## config.mk

```make
export PLATFORM = asap7
export DESIGN_NAME = seg_refresh_scanner
export DESIGN_NICKNAME = d
export VERILOG_FILES = /design/src/rtl/seg_display_pkg.sv /design/src/rtl/hex_to_seg.sv /design/src/rtl/seg_refresh_scanner.sv
export SDC_FILE = /design/constraint.sdc
export NUM_CORES = 1
export LEC_CHECK = 0
export ABC_AREA = 1
export BUFFER_PORTS_ARGS = -buffer_cell BUFx2_ASAP7_75t_R
export CAP_MARGIN = 20
export CORE_AREA = 1 1 18.7 13.6
export CORNER = BC
export CTS_BUF_LIST = BUFx8_ASAP7_75t_R
export DETAILED_ROUTE_END_ITERATION = 10
export DIE_AREA = 0 0 19.7 14.6
export SYNTH_ARGS = -nofsm -noshare
export SYNTH_HDL_FRONTEND = slang
export SYNTH_SLANG_ARGS = --single-unit
```

## constraint.sdc

```tcl
# times in ps, capacitances in fF
create_clock -name clk -period 820 [get_ports clk]
set_clock_uncertainty 20 [all_clocks]
set_input_delay 41 -clock clk [delete_from_list [all_inputs] [get_ports clk]]
set_output_delay 41 -clock clk [all_outputs]
set_load 2 [all_outputs]
```

## src/rtl/seg_display_pkg.sv

```systemverilog
// Shared 7-segment display definitions.
//   SEG_BLANK     : all segments off (active-low).
//   HEX_SEG_TABLE : hex nibble -> {g,f,e,d,c,b,a}, active-low; entry 0 is the rightmost slice.
//   presc_width() : bit width needed for a 0..div-1 prescaler, never less than 1.
package seg_display_pkg;

    localparam logic [6:0] SEG_BLANK = 7'h7F;

    localparam logic [15:0][6:0] HEX_SEG_TABLE = {
        7'h0E, 7'h06, 7'h21, 7'h46,   // F E d C
        7'h03, 7'h08, 7'h10, 7'h00,   // b A 9 8
        7'h78, 7'h02, 7'h12, 7'h19,   // 7 6 5 4
        7'h30, 7'h24, 7'h79, 7'h40    // 3 2 1 0
    };

    function automatic int presc_width(input int div);
        return (div > 2) ? $clog2(div) : 1;
    endfunction

endpackage

```

## src/rtl/hex_to_seg.sv

```systemverilog
// Combinational hex-to-7-segment decoder.
//   hex : 4-bit value to show
//   seg : {g,f,e,d,c,b,a}, active-low
module hex_to_seg
    import seg_display_pkg::*;
(
    input  logic [3:0] hex,
    output logic [6:0] seg
);

    always_comb begin
        seg = HEX_SEG_TABLE[hex];
    end

endmodule

```

## src/rtl/seg_refresh_scanner.sv

```systemverilog
// Time-multiplexed scan controller for the 7-segment display.
// A prescaler divides clk down to one digit advance every DIV = CLK_HZ/REFRESH_HZ
// enabled cycles; each advance steps the 2-bit digit select and registers the
// matching segment pattern. Digit values and masks are captured into shadow
// registers once per frame, on the advance that returns the select to 0.
//   clk, reset          : clock, asynchronous active-high reset
//   enable              : 1 = scan runs, 0 = all state frozen
//   digit0..digit3      : hex value per digit (digit0 rightmost)
//   blank_mask, dp_mask : per-digit blank / decimal-point enables
//   twobitcounter       : digit select to the anode decoder
//   seg, dp             : active-low segment pattern and decimal point
//   digit_tick          : one-cycle pulse after every digit advance
module seg_refresh_scanner
    import seg_display_pkg::*;
#(
    parameter int CLK_HZ     = 100_000_000,
    parameter int REFRESH_HZ = 1000,
    parameter int NUM_DIGITS = 2
) (
    input  logic       clk,
    input  logic       reset,
    input  logic       enable,
    input  logic [3:0] digit0,
    input  logic [3:0] digit1,
    input  logic [3:0] digit2,
    input  logic [3:0] digit3,
    input  logic [3:0] blank_mask,
    input  logic [3:0] dp_mask,
    output logic [1:0] twobitcounter,
    output logic [6:0] seg,
    output logic       dp,
    output logic       digit_tick
);

    localparam int             DIV        = CLK_HZ / REFRESH_HZ;
    localparam int             PW         = presc_width(DIV);
    localparam logic [PW-1:0]  PRESC_LAST = PW'(DIV - 1);
    localparam logic [1:0]     CNT_LAST   = 2'(NUM_DIGITS - 1);

    logic [PW-1:0]   presc_q, presc_d;
    logic [1:0]      cnt_q, cnt_d;
    logic            primed_q, primed_d;
    logic [3:0][3:0] dig_q, dig_d;
    logic [3:0]      blank_q, blank_d;
    logic [3:0]      dpm_q, dpm_d;
    logic [6:0]      seg_q, seg_d;
    logic            dp_q, dp_d;
    logic            tick_q, tick_d;

    logic            advance;
    logic            wrap;
    logic [3:0]      sel_hex;
    logic [6:0]      hex_seg;

    // Prescaler, digit select and frame latch.
    always_comb begin
        advance  = enable && (presc_q == PRESC_LAST);
        presc_d  = presc_q;
        cnt_d    = cnt_q;
        primed_d = primed_q;
        if (enable) begin
            presc_d = advance ? '0 : presc_q + 1'b1;
        end
        // The first advance after reset is treated as a frame wrap so the
        // display leaves its blank reset state with freshly latched values
        // starting at digit 0.
        if (advance) begin
            primed_d = 1'b1;
            if (!primed_q || cnt_q == CNT_LAST) begin
                cnt_d = 2'd0;
            end else begin
                cnt_d = cnt_q + 2'd1;
            end
        end
        wrap = advance && (cnt_d == 2'd0);
        // On the wrap edge the fresh inputs feed both the shadows and the
        // output decode, so a new frame shows without an extra cycle.
        dig_d   = wrap ? {digit3, digit2, digit1, digit0} : dig_q;
        blank_d = wrap ? blank_mask : blank_q;
        dpm_d   = wrap ? dp_mask    : dpm_q;
        sel_hex = dig_d[cnt_d];
    end

    hex_to_seg u_hex_to_seg (
        .hex (sel_hex),
        .seg (hex_seg)
    );

    // Output registers, updated only on an advance, from the new select value.
    always_comb begin
        seg_d  = seg_q;
        dp_d   = dp_q;
        tick_d = advance;
        if (advance) begin
            if (blank_d[cnt_d]) begin
                seg_d = SEG_BLANK;
                dp_d  = 1'b1;
            end else begin
                seg_d = hex_seg;
                dp_d  = ~dpm_d[cnt_d];
            end
        end
    end

    always_ff @(posedge clk or posedge reset) begin
        if (reset) begin
            presc_q  <= '0;
            cnt_q    <= 2'd0;
            primed_q <= 1'b0;
            dig_q    <= '0;
            blank_q  <= '0;
            dpm_q    <= '0;
            seg_q    <= SEG_BLANK;
            dp_q     <= 1'b1;
            tick_q   <= 1'b0;
        end else begin
            presc_q  <= presc_d;
            cnt_q    <= cnt_d;
            primed_q <= primed_d;
            dig_q    <= dig_d;
            blank_q  <= blank_d;
            dpm_q    <= dpm_d;
            seg_q    <= seg_d;
            dp_q     <= dp_d;
            tick_q   <= tick_d;
        end
    end

    assign twobitcounter = cnt_q;
    assign seg           = seg_q;
    assign dp            = dp_q;
    assign digit_tick    = tick_q;

endmodule
```

## asap7_excerpts/config.mk

```make
# Some lines of asap7/config.mk
# A value set with ?= is a default, which the design's own settings replace.
export DONT_USE_CELLS          = *x1p*_ASAP7* *xp*_ASAP7*
export DONT_USE_CELLS          += SDF* ICG*
export PLACE_DENSITY ?= 0.60
export MIN_ROUTING_LAYER       ?= M2
export MIN_CLK_ROUTING_LAYER   ?= M4
export MAX_ROUTING_LAYER       ?= M7
```

## asap7_excerpts/tech.lef

```lef
# Some lines of asap7/lef/asap7_tech_1x_201209.lef
LAYER M1
  TYPE ROUTING ;
  DIRECTION VERTICAL ;
  PITCH 0.036 ;
  WIDTH 0.018 ;
END M1
LAYER M2
  TYPE ROUTING ;
  DIRECTION HORIZONTAL ;
  WIDTH 0.018 ;
  PITCH 0.045 0.036 ;
END M2
LAYER M3
  TYPE ROUTING ;
  DIRECTION VERTICAL ;
  PITCH 0.036 ;
  WIDTH 0.018 ;
END M3
LAYER M4
  TYPE ROUTING ;
  DIRECTION HORIZONTAL ;
  PITCH 0.048 ;
  WIDTH 0.024 ;
END M4
LAYER M5
  TYPE ROUTING ;
  DIRECTION VERTICAL ;
  PITCH 0.048 ;
  WIDTH 0.024 ;
END M5
LAYER M6
  TYPE ROUTING ;
  DIRECTION HORIZONTAL ;
  PITCH 0.064 ;
  WIDTH 0.032 ;
END M6
LAYER M7
  TYPE ROUTING ;
  DIRECTION VERTICAL ;
  PITCH 0.064 ;
  WIDTH 0.032 ;
  TYPE ROUTING ;
  DIRECTION VERTICAL ;
END M7
# Some lines of asap7/lef/asap7sc7p5t_28_R_1x_220121a.lef
SITE asap7sc7p5t
  CLASS CORE ;
  SIZE 0.054 BY 0.270 ;
END asap7sc7p5t
```

## asap7_excerpts/setRC.tcl

```tcl
# Some lines of asap7/setRC.tcl
# kohm/um and fF/um, for estimates until the routed wires are extracted.
set_layer_rc -layer M2 -resistance 4.62311E-02 -capacitance 1.84542E-01
set_layer_rc -layer M3 -resistance 3.63251E-02 -capacitance 1.53955E-01
set_layer_rc -layer M4 -resistance 2.03083E-02 -capacitance 1.89434E-01
set_layer_rc -layer M5 -resistance 1.93005E-02 -capacitance 1.71593E-01
set_layer_rc -layer M6 -resistance 1.18619E-02 -capacitance 1.76146E-01
set_layer_rc -layer M7 -resistance 1.25311E-02 -capacitance 1.47030E-01
set_wire_rc -signal -resistance 3.23151E-02 -capacitance 1.73323E-01
set_wire_rc -clock -resistance 5.13971E-02 -capacitance 1.44549E-01
```

## asap7_excerpts/cells.lib

```liberty
/* Parts of the Liberty data used for synthesis and timing (excerpt, values as in the source).
   Cells: for some kinds of gate, the type with the most total area after synthesis (run 1). It also
   covers part of the worst setup path after synthesis (run 1). Some of that path's arcs have their
   delay table, with only the index points near the path's slews and loads. The other tables are
   samples, cut to their first index points. All files have the units and conditions of the first.
   Everything else is left out. */
/* asap7/lib/NLDM/asap7sc7p5t_AO_RVT_FF_nldm_211120.lib.gz */
library (asap7sc7p5t_AO_RVT_FF_nldm_211120) {
  delay_model : table_lookup;
  capacitive_load_unit (1,ff);
  leakage_power_unit : "1pW";
  time_unit : "1ps";
  voltage_unit : "1V";
  nom_temperature : 0;
  nom_voltage : 0.77;
  operating_conditions (PVT_0P77V_0C) {
    process : 1;
    temperature : 0;
    voltage : 0.77;
  }
  cell (AOI21x1_ASAP7_75t_R) {
    area : 0.11664;
    leakage_power () {
      value : 80.7926;
    }
    pin (Y) {
      direction : output;
      function : "(!A1 * !B) + (!A2 * !B)";
      max_capacitance : 23.04;
    }
    pin (A1) {
      direction : input;
      capacitance : 1.23979;
      rise_capacitance : 1.22328;
      fall_capacitance : 1.23979;
    }
    pin (A2) {
      direction : input;
      capacitance : 1.08977;
      rise_capacitance : 1.08884;
      fall_capacitance : 1.08977;
    }
    pin (B) {
      direction : input;
      capacitance : 1.24162;
      rise_capacitance : 1.24162;
      fall_capacitance : 1.23913;
    }
  }
}
/* asap7/lib/NLDM/asap7sc7p5t_INVBUF_RVT_FF_nldm_220122.lib.gz */
library (asap7sc7p5t_INVBUF_RVT_FF_nldm_211120) {
  lu_table_template (delay_template_7x7_x1) {
    variable_1 : input_net_transition;
    variable_2 : total_output_net_capacitance;
  }
  cell (BUFx3_ASAP7_75t_R) {
    area : 0.08748;
    pin (Y) {
      direction : output;
      function : "A";
      max_capacitance : 92.16;
      timing () {
        related_pin : "A";
        timing_sense : positive_unate;
        timing_type : combinational;
        cell_rise (delay_template_7x7_x1) {
          index_1 ("10, 20, 40");
          index_2 ("5.76, 11.52");
          values ( \
            "17.6644, 22.9715", \
            "20.3944, 25.6585", \
            "24.0605, 29.4169" \
          );
        }
      }
    }
    pin (A) {
      direction : input;
      capacitance : 0.693513;
      rise_capacitance : 0.693366;
      fall_capacitance : 0.693513;
    }
  }
  cell (INVx1_ASAP7_75t_R) {
    area : 0.04374;
    pin (Y) {
      direction : output;
      function : "!A";
      max_capacitance : 46.08;
      timing () {
        related_pin : "A";
        timing_sense : negative_unate;
        timing_type : combinational;
        cell_rise (delay_template_7x7_x1) {
          index_1 ("20, 40");
          index_2 ("1.44, 2.88");
          values ( \
            "11.5546, 16.0743", \
            "15.3862, 21.4407" \
          );
        }
      }
    }
    pin (A) {
      direction : input;
      capacitance : 0.683716;
      rise_capacitance : 0.683678;
      fall_capacitance : 0.683716;
    }
  }
}
/* asap7/lib/NLDM/asap7sc7p5t_SIMPLE_RVT_FF_nldm_211120.lib.gz */
library (asap7sc7p5t_SIMPLE_RVT_FF_nldm_250407) {
  lu_table_template (delay_template_7x7) {
    variable_1 : input_net_transition;
    variable_2 : total_output_net_capacitance;
  }
  power_lut_template (power_template_7x7) {
    variable_1 : input_transition_time;
    variable_2 : total_output_net_capacitance;
  }
  cell (AND2x2_ASAP7_75t_R) {
    area : 0.08748;
    pin (Y) {
      direction : output;
      function : "(A * B)";
      max_capacitance : 92.16;
      timing () {
        related_pin : "A";
        timing_sense : positive_unate;
        timing_type : combinational;
        cell_rise (delay_template_7x7) {
          index_1 ("20, 40");
          index_2 ("1.44, 2.88");
          values ( \
            "17.3846, 19.9057", \
            "19.8962, 22.4671" \
          );
        }
      }
    }
    pin (A) {
      direction : input;
      capacitance : 0.565527;
      rise_capacitance : 0.565527;
      fall_capacitance : 0.554236;
    }
    pin (B) {
      direction : input;
      capacitance : 0.577011;
      rise_capacitance : 0.576139;
      fall_capacitance : 0.577011;
    }
  }
  cell (NAND2x1_ASAP7_75t_R) {
    area : 0.08748;
    cell_leakage_power : 73.0228;
    leakage_power () {
      value : 73.0228;
    }
    pin (Y) {
      direction : output;
      function : "(!A) + (!B)";
      max_capacitance : 46.08;
      timing () {
        related_pin : "B";
        timing_sense : negative_unate;
        timing_type : combinational;
        cell_fall (delay_template_7x7) {
          index_1 ("5, 10, 20");
          index_2 ("0.72, 1.44");
          values ( \
            "5.07962, 6.60964", \
            "6.2146, 8.04685", \
            "7.52647, 9.95867" \
          );
        }
      }
    }
    pin (A) {
      direction : input;
      capacitance : 1.07898;
      rise_capacitance : 1.07898;
      fall_capacitance : 1.04531;
    }
    pin (B) {
      direction : input;
      capacitance : 1.08055;
      rise_capacitance : 1.07894;
      fall_capacitance : 1.08055;
    }
  }
  cell (NOR2x1_ASAP7_75t_R) {
    area : 0.08748;
    cell_leakage_power : 45.8729;
    leakage_power () {
      value : 45.8729;
    }
    pin (Y) {
      direction : output;
      function : "(!A * !B)";
      max_capacitance : 46.08;
      timing () {
        related_pin : "B";
        timing_sense : negative_unate;
        timing_type : combinational;
        cell_fall (delay_template_7x7) {
          index_1 ("10, 20, 40");
          index_2 ("0.72, 1.44, 2.88");
          values ( \
            "7.09374, 9.07232, 12.5792", \
            "8.81029, 11.4265, 15.6103", \
            "11.1162, 14.5169, 20.0074" \
          );
        }
      }
      internal_power () {
        related_pin : "B";
        rise_power (power_template_7x7) {
          index_1 ("5, 10");
          index_2 ("0.72, 1.44, 2.88");
          values ( \
            "0.582777, 0.596245, 0.607077", \
            "0.567803, 0.578972, 0.593691" \
          );
        }
      }
    }
    pin (A) {
      direction : input;
      capacitance : 1.08944;
      rise_capacitance : 1.05275;
      fall_capacitance : 1.08944;
    }
    pin (B) {
      direction : input;
      capacitance : 1.10419;
      rise_capacitance : 1.10419;
      fall_capacitance : 1.10223;
    }
  }
}
/* asap7/lib/NLDM/asap7sc7p5t_SEQ_RVT_FF_nldm_220123.lib */
library (asap7sc7p5t_SEQ_RVT_FF_nldm_220123) {
  lu_table_template (delay_template_7x7) {
    variable_1 : input_net_transition;
    variable_2 : total_output_net_capacitance;
  }
  power_lut_template (passive_power_template_7x1) {
    variable_1 : input_transition_time;
  }
  cell (DFFASRHQNx1_ASAP7_75t_R) {
    area : 0.37908;
    leakage_power () {
      value : 190.671;
    }
    pin (QN) {
      direction : output;
      function : "IQN";
      max_capacitance : 46.08;
      timing () {
        related_pin : "CLK";
        timing_sense : non_unate;
        timing_type : rising_edge;
        cell_fall (delay_template_7x7) {
          index_1 ("5, 10");
          index_2 ("1.44, 2.88, 5.76");
          values ( \
            "40.4407, 46.7566, 56.3899", \
            "41.9779, 48.2945, 57.9249" \
          );
        }
      }
    }
    pin (CLK) {
      direction : input;
      capacitance : 0.503152;
      rise_capacitance : 0.503152;
      fall_capacitance : 0.502958;
      internal_power () {
        when : "(!D * !RESETN * !SETN * !QN)";
        rise_power (passive_power_template_7x1) {
          index_1 ("5, 10");
          values ( \
            "0.3345, 0.32966" \
          );
        }
      }
    }
    pin (D) {
      direction : input;
      capacitance : 0.623429;
      rise_capacitance : 0.623429;
      fall_capacitance : 0.620511;
    }
    pin (RESETN) {
      direction : input;
      capacitance : 0.802909;
      rise_capacitance : 0.802909;
      fall_capacitance : 0.800303;
    }
    pin (SETN) {
      direction : input;
      capacitance : 1.16446;
      rise_capacitance : 1.16211;
      fall_capacitance : 1.16446;
    }
    ff (IQN,IQNN) {
      clear : "!SETN";
      clocked_on : "CLK";
      next_state : "!D";
      preset : "!RESETN";
    }
  }
}
```

* The excerpt's cells in the synthesized netlist (run 1) *
cells by type
  library cell      number  area (µm²)
  DFFASRHQNx1       53      20.091
  NOR2x1            64      5.599
  AOI21x1           33      3.849
  NAND2x1           40      3.499
  INVx1             46      2.012
  AND2x2            15      1.312
  BUFx3             2       0.175
  other types (28)  137     17.132
  total             390     53.669

* Cell delays on the worst setup path before layout (run 1) *
Ideal clock, no wire load.

launch
  path type = reg-to-reg
  launch clock arrival = 0.0 ps

arc by arc
  library cell  arc        transitions   input transition (ps)  load (fF)  cell delay (ps)
  DFFASRHQNx1   CLK -> QN  rise -> fall  0.0                    5.04       52.4
  INVx1         A -> Y     fall -> rise  37.1                   2.38       18.6
  NOR2x1        B -> Y     rise -> fall  23.1                   1.08       10.5
  NAND2x1       B -> Y     fall -> rise  16.3                   1.44       11.7
  NOR3x1        A -> Y     rise -> fall  17.3                   3.55       17.4
  NAND3x2       A -> Y     fall -> rise  26.8                   7.95       23.7
  BUFx3         A -> Y     rise -> rise  35.7                   8.84       26.1
  AND2x2        A -> Y     rise -> rise  21.2                   2.18       18.8
  OAI21x1       A2 -> Y    rise -> fall  10.9                   1.24       8.3
  AOI21x1       A1 -> Y    fall -> rise  12.3                   2.04       12.1
  NOR2x2        A -> Y     rise -> fall  21.0                   6.78       18.4
  NAND2x1       B -> Y     fall -> rise  23.4                   1.08       12.1
  NAND2x1       B -> Y     rise -> fall  13.7                   1.08       7.7
  OAI21x1       A2 -> Y    fall -> rise  9.7                    1.79       11.5
  NOR2x1        B -> Y     rise -> fall  18.9                   1.09       9.9
  AOI21x1       A2 -> Y    fall -> rise  10.8                   0.62       8.6

end of the path
  arrival = 268.1 ps
  data required time = 784.9 ps
  slack = 516.9 ps

==> key figures, run 1 <==
Outcome
  • Status: finished clean

Timing
  • Setup TNS: 0 ps
  • Final hold viol count: 0
  • Worst-Margin Slew: 150 ps
  • Final period util: 50.2%
  • Final min period: 412 ps
  • Final setup viols: 0
  • Upper clock frequency limit: 2430 MHz
  • PnR worst setup slack: 408 ps
  • Relative slew slack: 53.3%
  • Max Slew Vio Count: 0
  • Unrepaired setup endpoints after global routing: no

Floorplan
  • Initial Utilization: 24.5%
  • Core ar.: 219 um2
  • Vert. Die Dim: 14.6 um
  • FP Rows: 46
  • Die area: 288 um2
  • # IOs: 38
  • Die Width: 19.7 um

Global routing
  • Global route overflow: 0
  • First-pass GRT wire length: 1750 um
  • Gr usage total: 4.86%
  • Number of global-route vias before repair: 3425
  • Largest net degree at the start of global routing: 54

Hold path
  • Hold endpoint: dig_q[4]
  • Hold Path Depth: 3
  • Hold Path Class: in2reg
  • Beginning of the worst hold path: digit1[0]

Power and ir drop
  • Sw frac: 34.3%
  • Sw Pwr: 72.3 uW
  • Share of power burned in registers: 45.9%
  • Final Power: 211 uW
  • Gate power share: 23.8%
  • Internal power: 138 uW
  • Pwr dens: 3390 nW/um2
  • Clock power share: 30.3%
  • Max VDD drop: 0.879 mV
  • Static leakage: 33.6 nW

Routing
  • DRC: 0
  • First-pass DRT Iterations: 3
  • Via count: 3609
  • Final wirelength: 1070 um
  • Post-route ant nets: 0
  • Vias per cell: 6.17
  • Starting DRT DRC Count: 53
  • Routed length per instance: 1.83 um

Finish
  • Utilization after layout: 28.3%
  • # diodes: 0
  • Area growth from synthesis to layout: 15.6%
  • Share of cells above drive strength 1: 26.0%
  • Post-route cell area: 62.1 um2
  • Commonest non-fill, non-tap cell in the layout: NOR2x1
  • # nets final: 519
  • Fillers: 991
  • Commonest non-fill, non-tap cells in the layout: NOR2x1 (64), BUFx2 (56), DFFASRHQNx1 (53), TIEHIx1 (53), INVx1 (47)

Critical path
  • Worst EP required: 824 ps
  • CP Launch Type: flop
  • WP data arrival: 416 ps
  • CP peak stage delay: 62 ps
  • Worst r2r path cells: 12
  • Slowest CP cell: DFFASRHQNx1
  • R2R setup slack: 408 ps
  • Reg-to-reg endpoint: seg[0]
  • CP cell instances: NAND2x2 > NOR2x1 > NAND3x2 > NOR3x2 > NOR2x2 > INVx2 > AO21x1 > NAND2x1 > INVx1 > AOI21x1 > NOR2x1 > AOI21x1
  • Critical Path End Type: flop
  • Critical path class: reg2reg
  • Worst R2R Start: presc_q[6]
  • Crit path max fanout: 25

Placed design
  • Hpwl dp: 835 um
  • Port Buffer Count: 37
  • Placed cell areas: 59.6 um2
  • Gpl congestion: 0.567
  • Pre-CTS WS: 415 ps

Yosys
  • Main synth FF type: DFFASRHQNx1
  • Sequential share of the synthesized area: 37.4%
  • Yosys top cell area share: 37.4%
  • Warnings from Yosys: 1
  • Asr flop ratio synth: 100%
  • Average cell area after synthesis: 0.138 um2
  • Flip-flop and latch count after synthesis: 53
  • Post-Syn Area: 53.7 um2
  • Cell taking the most area after synthesis: DFFASRHQNx1
  • Largest cells by area after synthesis: DFFASRHQNx1 (37%), NOR2x1 (10%), AOI21x1 (7.2%)
  • Netlist cell types: 35
  • Post-synthesis cell count: 390

Clock tree
  • H-Tree Depth: 2
  • Skew-Pair Late Insertion Delay: 39 ps
  • TritonCTS Sinks: 53
  • TritonCTS buffer count: 5
  • Clk buf depth: 2
  • Clock slew at reported path FFs: 15 ps
  • Clock tree root driver cell: BUFx8
  • CTS tree: done

Job
  • Max-cap violations: 0
## synth_stat cells (all sizes together), types with 2 or more instances
| cell | n |
|---|---|
| NOR2 | 75 |
| DFFASRHQN | 53 |
| INV | 53 |
| NAND2 | 45 |
| AOI21 | 33 |
| OAI21 | 26 |
| AO21 | 23 |
| AND2 | 15 |
| BUF | 14 |
| NAND3 | 11 |
| XOR2 | 11 |
| AND3 | 6 |
| NOR3 | 5 |
| OA21 | 4 |
| OR4 | 3 |
| AND4 | 2 |
| OR2 | 2 |
| XNOR2 | 2 |
## worst max-delay path by stage
stage | depth (start not counted) | start | endpoint
4_1_cts | 12 | presc_q[6] | seg[0]
3_3_place_gp | 12 | presc_q[6] | seg[0]
5_1_grt | 13 | presc_q[7] | seg[0]
2_1_floorplan | 15 | presc_q[5] | seg[1]
6_report | 12 | presc_q[6] | seg[0]
3_5_place_dp | 12 | presc_q[6] | seg[0]
## cells by family (layout without fill, tap and decap cells)
kind of cell | count (synthesis) | after routing | synth area share, %
and+or+nand+nor | 166 | 166 | 32.2
AOI/OAI and AO/OA | 90 | 90 | 18.4
buffers and inverters | 67 | 118 | 8.01
DFF | 53 | 53 | 37.4
xor gates and xnor gates | 13 | 13 | 3.88
other | 1 | 53 | 0.0815
## critical path: cells and delay by family, from the launching register on
kind | cells | cell delay, ps
AND/OR/NAND/NOR | 7 | 194
AO/OA/AOI/OAI | 3 | 49
flip-flops | 1 | 62
buffers and inverters | 2 | 61
## state kept, by name, indices dropped and copies added, names as in the netlist
register	flops
blank_q	4
dig_q	16
digit_tick	1
dp	1
dpm_q	4
presc_q	17
primed_q	1
seg	7
twobitcounter	2
## metal layers
layer | routed length (um) | vias up | track usage, %
M1 | - | 1379 | -
M2 | 488 | 2051 | 12.2
M3 | 463 | 153 | 8.50
M4 | 91 | 26 | 1.76
M5 | 28 | 0 | 1.39
M6 | 0 | 0 | 0
M7 | 0 | - | 0
## repair_timing
item / 4_1_cts / 5_1_grt
endpoints found under the setup margin: 0 / 0
hold buffers: 18 / 1
hold endpoints to repair: 18 / 1
gates resized for setup: 0 / 0
setup buffers: 0 / 0
## power by group through the flow
stage	clock, mW	combinational, mW	sequential (mW)
finish	0.0639	0.0502	0.0966
global route	0.0682	0.0535	0.0975
CTS	0.0655	0.0501	0.0967
detailed placement	0	0.0478	0.0987
global placement	0	0.0477	0.0984
floorplan	0	0.0459	0.0963
## through the flow
step | hold WS [ps] | std cells
3_5_place_dp | 19.0 | 558
2_1_floorplan | 16.2 | 442
5_1_grt | 1.04 | 585
6_report | 2.13 | 585
4_1_cts | 0.112 | 584
3_3_place_gp | 17.7 | 558
## cell type report
| class | count | area [um2] | area share, % |
|---|---|---|---|
| clock buffer | 5 | 0.875 | 1.41 |
| clock inverter | 3 | 0.219 | 0.352 |
| tie | 53 | 2.32 | 3.74 |
| timing repair buffer | 57 | 4.17 | 6.72 |
| tap | 92 | 2.68 | 4.32 |
| inverter | 53 | 2.46 | 3.97 |
| sequential | 53 | 20.1 | 32.4 |
| multi-input combinational | 269 | 29.2 | 47.1 |
(Power assumes the default switching activity.)
==> run 2, diff against run 1 <==
==> constraint.sdc (replaced) <==
# times in ps, capacitances in fF
create_clock -name clk -period 358 [get_ports clk]
set_clock_uncertainty 20 [all_clocks]
set_input_delay 17.9 -clock clk [delete_from_list [all_inputs] [get_ports clk]]
set_output_delay 17.9 -clock clk [all_outputs]
set_load 2 [all_outputs]
==> key figures, run 2 (synthesis gave the netlist of run 1 again) <==
Clock tree
  • Clock slew at reported path FFs: 16 ps
  • Clock tree root driver cell: BUFx8
  • TritonCTS buffer count: 5
  • Cts repair resizes: 0
  • Clk buf depth: 2
  • H-Tree Depth: 2
  • Skew-Pair Late Insertion Delay: 39 ps
  • TritonCTS Sinks: 53
  • Post-CTS Repair Setup Buffers: 0
  • CTS tree: done

Routing
  • Top sig layer: M5
  • Vias per cell: 6.02
  • M4 WL: 92 um
  • Starting DRT DRC Count: 51
  • First-pass DRT Iterations: 3
  • Routed length per instance: 1.76 um
  • DRC: 0
  • Post-route ant nets: 0
  • Via count: 3871
  • Post-route M2 wirelength: 526 um
  • M3 WL: 485 um
  • Final wirelength: 1130 um

Placed design
  • Port Buffer Count: 37
  • Pre-CTS WS: 28.6 ps
  • Gpl congestion: 0.596
  • Hpwl dp: 882 um

Timing
  • Final hold viol count: 0
  • Upper clock frequency limit: 2990 MHz
  • Relative slew slack: 50.1%
  • PnR worst setup slack: 23.3 ps
  • Max Slew Vio Count: 0
  • Final setup viols: 0
  • Worst-Margin Slew: 160 ps
  • Unrepaired setup endpoints after global routing: no
  • Final min period: 335 ps
  • Setup TNS: 0 ps
  • Final period util: 93.5%

Floorplan
  • Die area: 288 um2
  • Core ar.: 219 um2
  • FP Rows: 46
  • Vert. Die Dim: 14.6 um
  • Initial Utilization: 24.5%
  • # IOs: 38
  • Die Width: 19.7 um

Outcome
  • Status: finished clean

Global routing
  • Global route overflow: 0
  • Gr usage total: 5.01%
  • First-pass GRT wire length: 1850 um
  • Number of global-route vias before repair: 3651
  • Largest net degree at the start of global routing: 22

Critical path
  • WP data arrival: 339 ps
  • Critical Path End Type: flop
  • Worst EP required: 363 ps
  • Critical path class: reg2reg
  • Crit path max fanout: 10
  • R2R setup slack: 23 ps
  • CP Launch Type: flop

Power and ir drop
  • Max VDD drop: 2.44 mV
  • Pwr dens: 7590 nW/um2
  • Static leakage: 37.9 nW

Job
  • Max-cap violations: 0

Finish
  • Commonest non-fill, non-tap cells in the layout: BUFx2 (103), NOR2x1 (64), DFFASRHQNx1 (53), TIEHIx1 (53), INVx1 (46)
  • # nets final: 577
  • Area growth from synthesis to layout: 24.1%
  • # diodes: 0
  • Share of cells above drive strength 1: 33.9%
  • Commonest non-fill, non-tap cell in the layout: BUFx2
  • Max FFs per register: 17
  • Utilization after layout: 30.4%
  • Most flop-heavy register: presc_q

Hold path
  • Hold Path Class: in2reg
==> run 2: repair_timing <==
| action | 4_1_cts | 5_1_grt |
|---|---|---|
| setup endpoints to repair | 0 | 0 |
| endpoints found under the hold margin | 29 | 0 |
| hold buffers | 66 | 0 |
==> run 2: area by class of cell <==
cell class | count | area [um2]
Tap cell | 92 | 2.68
Fill cell | 1031 | 153
Tie cell | 53 | 2.32
Timing Repair Buffer | 115 | 8.62
Clock buffer | 6 | 1.05
Sequential cell | 53 | 20.1
Clock inverter | 2 | 0.160
Multi-Input combinational cell | 269 | 29.2
Inverter | 53 | 2.46
==> run 2: path summary, 6_finish.rpt <==
check	to	start	cells past startpoint
min	presc_q[0]	enable	3
max reg2reg	seg[1]	presc_q[1]	15
max in group asynchronous	dig_q[1]	reset	4
min in group asynchronous	twobitcounter[0]	reset	3
min reg2reg	dig_q[3]	dig_q[3]	1
max	seg[1]	presc_q[1]	15
==> run 2: metrics by stage <==
stage	cells	power [mW]	instance area (um2)	hold WS [ps]
floorplan	442	0.326	55.9	0.435
global placement	569	0.338	60.6	13.9
detailed placement	569	0.339	60.6	14.0
CTS	643	0.509	66.6	0.0638
global route	643	0.523	66.6	1.40
finish	643	0.506	66.6	1.06
==> run 2: power by group <==
| group | switching [mW] | internal [mW] | total [mW] |
|---|---|---|---|
| Sequential | 0.0237 | 0.196 | 0.219 |
| Clock | 0.0798 | 0.0794 | 0.159 |
| Combinational | 0.0662 | 0.0609 | 0.127 |
| Total | 0.170 | 0.336 | 0.506 |
==> run 2: worst max-delay path, cell delays in order, from the launching register on <==
cell	delay (ps)
DFFASRHQNx1	55
NOR2x2	13
NAND2x2	20
INVx3	13
NAND3x2	17
NOR3x2	24
BUFx3	29
NOR2x1	15
OAI21x1	8
AO21x1	17
NAND2x1	12
BUFx3	24
NAND2x1	10
OAI21x1	12
NOR2x1	11
AOI21x1	10
==> run 2: layer usage <==
metal / up-vias / track usage (%)
M4: 30 / 1.61
M3: 164 / 8.76
M5: 0 / 0.957
M2: 2183 / 13.1
M7: - / 0
M1: 1494 / -
M6: 0 / 0
==> run 3, diff against run 2 <==
--- a/config.mk
+++ b/config.mk
@@ -5,14 +5,13 @@
 export SDC_FILE = /design/constraint.sdc
 export NUM_CORES = 1
 export LEC_CHECK = 0
-export ABC_AREA = 1
 export BUFFER_PORTS_ARGS = -buffer_cell BUFx2_ASAP7_75t_R
 export CAP_MARGIN = 20
-export CORE_AREA = 1 1 18.7 13.6
+export CORE_AREA = 1 1 16.9 12.4
 export CORNER = BC
 export CTS_BUF_LIST = BUFx8_ASAP7_75t_R
 export DETAILED_ROUTE_END_ITERATION = 10
-export DIE_AREA = 0 0 19.7 14.6
+export DIE_AREA = 0 0 17.9 13.4
 export SYNTH_ARGS = -nofsm -noshare
 export SYNTH_HDL_FRONTEND = slang
 export SYNTH_SLANG_ARGS = --single-unit
==> key figures, run 3 <==
Hold path
  • Hold Path Class: in2reg

Finish
  • Fillers: 823
  • Share of cells above drive strength 1: 41.6%
  • Commonest non-fill, non-tap cell in the layout: BUFx2
  • Most flop-heavy register: presc_q
  • Commonest non-fill, non-tap cells in the layout: BUFx2 (111), DFFASRHQNx1 (53), TIEHIx1 (53)
  • Area growth from synthesis to layout: 33.4%
  • Max FFs per register: 17
  • FF/Latch Area: 20.1 um2
  • Utilization after layout: 32.9%
  • Multi-input logic area: 20.3 um2
  • # nets final: 500
  • # diodes: 0

Power and ir drop
  • Gate power share: 28.8%
  • Sw Pwr: 178 uW
  • Clock power share: 28.1%
  • Static leakage: 32.8 nW
  • Share of power burned in registers: 43.1%
  • Pwr dens: 9940 nW/um2
  • Sw frac: 31.0%
  • Internal power: 396 uW
  • Max VDD drop: 2.50 mV

Timing
  • Tightest hold margin: 4.20 ps
  • Upper clock frequency limit: 2880 MHz
  • Final min period: 348 ps
  • Setup TNS: 0 ps
  • Relative slew slack: 50.1%
  • Worst-Margin Slew: 160 ps
  • Unrepaired setup endpoints after global routing: no
  • Final hold viol count: 0
  • Final setup viols: 0
  • Max Slew Vio Count: 0
  • Final period util: 97.1%

Placed design
  • Port Buffer Count: 37
  • Hpwl dp: 682 um
  • Gpl congestion: 0.542

Floorplan
  • Vert. Die Dim: 13.4 um
  • Initial Utilization: 24.7%
  • Die area: 240 um2
  • Core ar.: 175 um2
  • # IOs: 38
  • Die Width: 17.9 um
  • FP Rows: 41

Routing
  • Final wirelength: 924 um
  • Routed length per instance: 1.66 um
  • First-pass DRT Iterations: 3
  • M3 WL: 394 um
  • M4 WL: 68 um
  • Vias per cell: 6.12
  • Post-route M2 wirelength: 433 um
  • Starting DRT DRC Count: 109
  • Post-route ant nets: 0
  • Top sig layer: M5
  • DRC: 0
  • Via count: 3403

Clock tree
  • Post-CTS Repair Setup Buffers: 0
  • TritonCTS buffer count: 5
  • Clock tree root driver cell: BUFx8
  • Skew-Pair Late Insertion Delay: 40 ps
  • Clock slew at reported path FFs: 17 ps
  • TritonCTS Sinks: 53
  • H-Tree Depth: 2
  • Clk buf depth: 2
  • CTS tree: done

Critical path
  • CP Launch Type: flop
  • Worst EP required: 362 ps
  • Crit path max fanout: 11
  • Critical path class: reg2reg
  • Critical Path End Type: flop
  • WP data arrival: 352 ps

Yosys
  • Area fraction in compound gates after synthesis: 18.0%
  • Cell taking the most area after synthesis: DFFASRHQNx1
  • Adder-Cell Fraction of Synth Area: 0.304%
  • Post-synthesis simple-gate area fraction: 24.5%
  • Average cell area after synthesis: 0.146 um2
  • Xor and xnor area share after synthesis: 4.08%
  • Yosys top cell area share: 46.5%
  • Flip-flop and latch count after synthesis: 53
  • Asr flop ratio synth: 100%
  • Largest family of logic cells by synthesized area: simple AND/OR/NAND/NOR gates
  • Count leader, synth: DFFASRHQNx1
  • Post-Syn Area: 43.2 um2
  • Warnings from Yosys: 1
  • Most frequent cells after synthesis: DFFASRHQNx1 (53), AO21x1 (31), INVx1 (30)
  • Largest cells by area after synthesis: DFFASRHQNx1 (46%), AO21x1 (6.3%), NAND2x1 (4.5%)
  • Sequential share of the synthesized area: 46.5%
  • Netlist cell types: 41
  • Post-synthesis cell count: 296
  • Main synth FF type: DFFASRHQNx1

Global routing
  • Gr usage total: 4.72%
  • Largest net degree at the start of global routing: 35
  • Global route overflow: 0
  • First-pass GRT wire length: 1480 um
  • Number of global-route vias before repair: 3025

Job
  • Max-cap violations: 0

Outcome
  • Status: finished clean
[run 3: changes by cell type in the layout (fill, tap and decap cells not counted), sizes merged, moves of 9 or more]
cell   before  now
NOR2       75   18
AOI21      33    5
NAND2      45   23
INV        55   35
OAI21      26    8
BUF       121  137
OR3         1   17
NAND3      11    2
[run 3: power by group through the flow]
stage               registers, mW  clock network, mW  logic [mW]
global route                0.249              0.170       0.172
floorplan                   0.259                  0       0.109
detailed placement          0.252                  0       0.151
CTS                         0.247              0.165       0.164
global placement            0.252                  0       0.149
finish                      0.247              0.161       0.165
[run 3: logic make-up after synthesis]
group / count (synthesis)
xor+xnor: 11
other cells: 1
fa+ha+maj: 1
simple gates: 112
flops: 53
buf+inv: 46
compound gates: 72
[run 3: final timing paths]
kind	startpoint	to	slack, ps	cells after the start
setup / recovery	presc_q[5]	seg[6]	10	11
setup reg to reg	presc_q[5]	seg[6]	10	11
max in group asynchronous	reset	presc_q[8]	221	4
min in group asynchronous	reset	digit_tick	11	3
hold reg to reg	primed_q	primed_q	18	1
hold / removal	digit3[3]	dig_q[15]	4	5
[run 3: what timing repair did]
action	4_1_cts	5_1_grt
hold buffers	73	1
gates resized for setup	0	0
hold endpoints to repair	27	1
[run 3: final cells by class]
type	instances	share of cell area [%]
Multi-Input combinational cell	196	35.1
Tap cell	82	4.15
Clock buffer	6	1.82
Tie cell	53	4.02
Inverter	33	2.65
Timing Repair Buffer	131	17.1
Sequential cell	53	34.8
Clock inverter	2	0.354
[run 3: per-layer routing]
layer	vias to the layer above	global-route usage (%)
M6	0	0
M3	181	7.69
M2	1881	12.9
M4	27	1.40
M5	0	1.39
M1	1314	-
M7	-	0
[run 3: through the flow]
stage	worst slack, ps	instances	area, um2	power, mW
after CTS	15.1	555	57.6	0.576
after global routing	2.76	556	57.7	0.591
after floorplan	18.7	348	45.5	0.368
after global placement	17.9	474	51.0	0.401
final	10.5	556	57.7	0.574
after detailed placement	17.1	474	51.0	0.403
[run 3: critical path: stages, from the launching register on]
cell,delay (ps)
DFFASRHQNx1,51
INVx1,11
OR5x1,37
OR4x2,43
INVx4,8
OA21x2,25
INVx3,16
OR3x1,28
AND3x1,35
OR3x1,26
AO21x1,16
AOI22x1,10
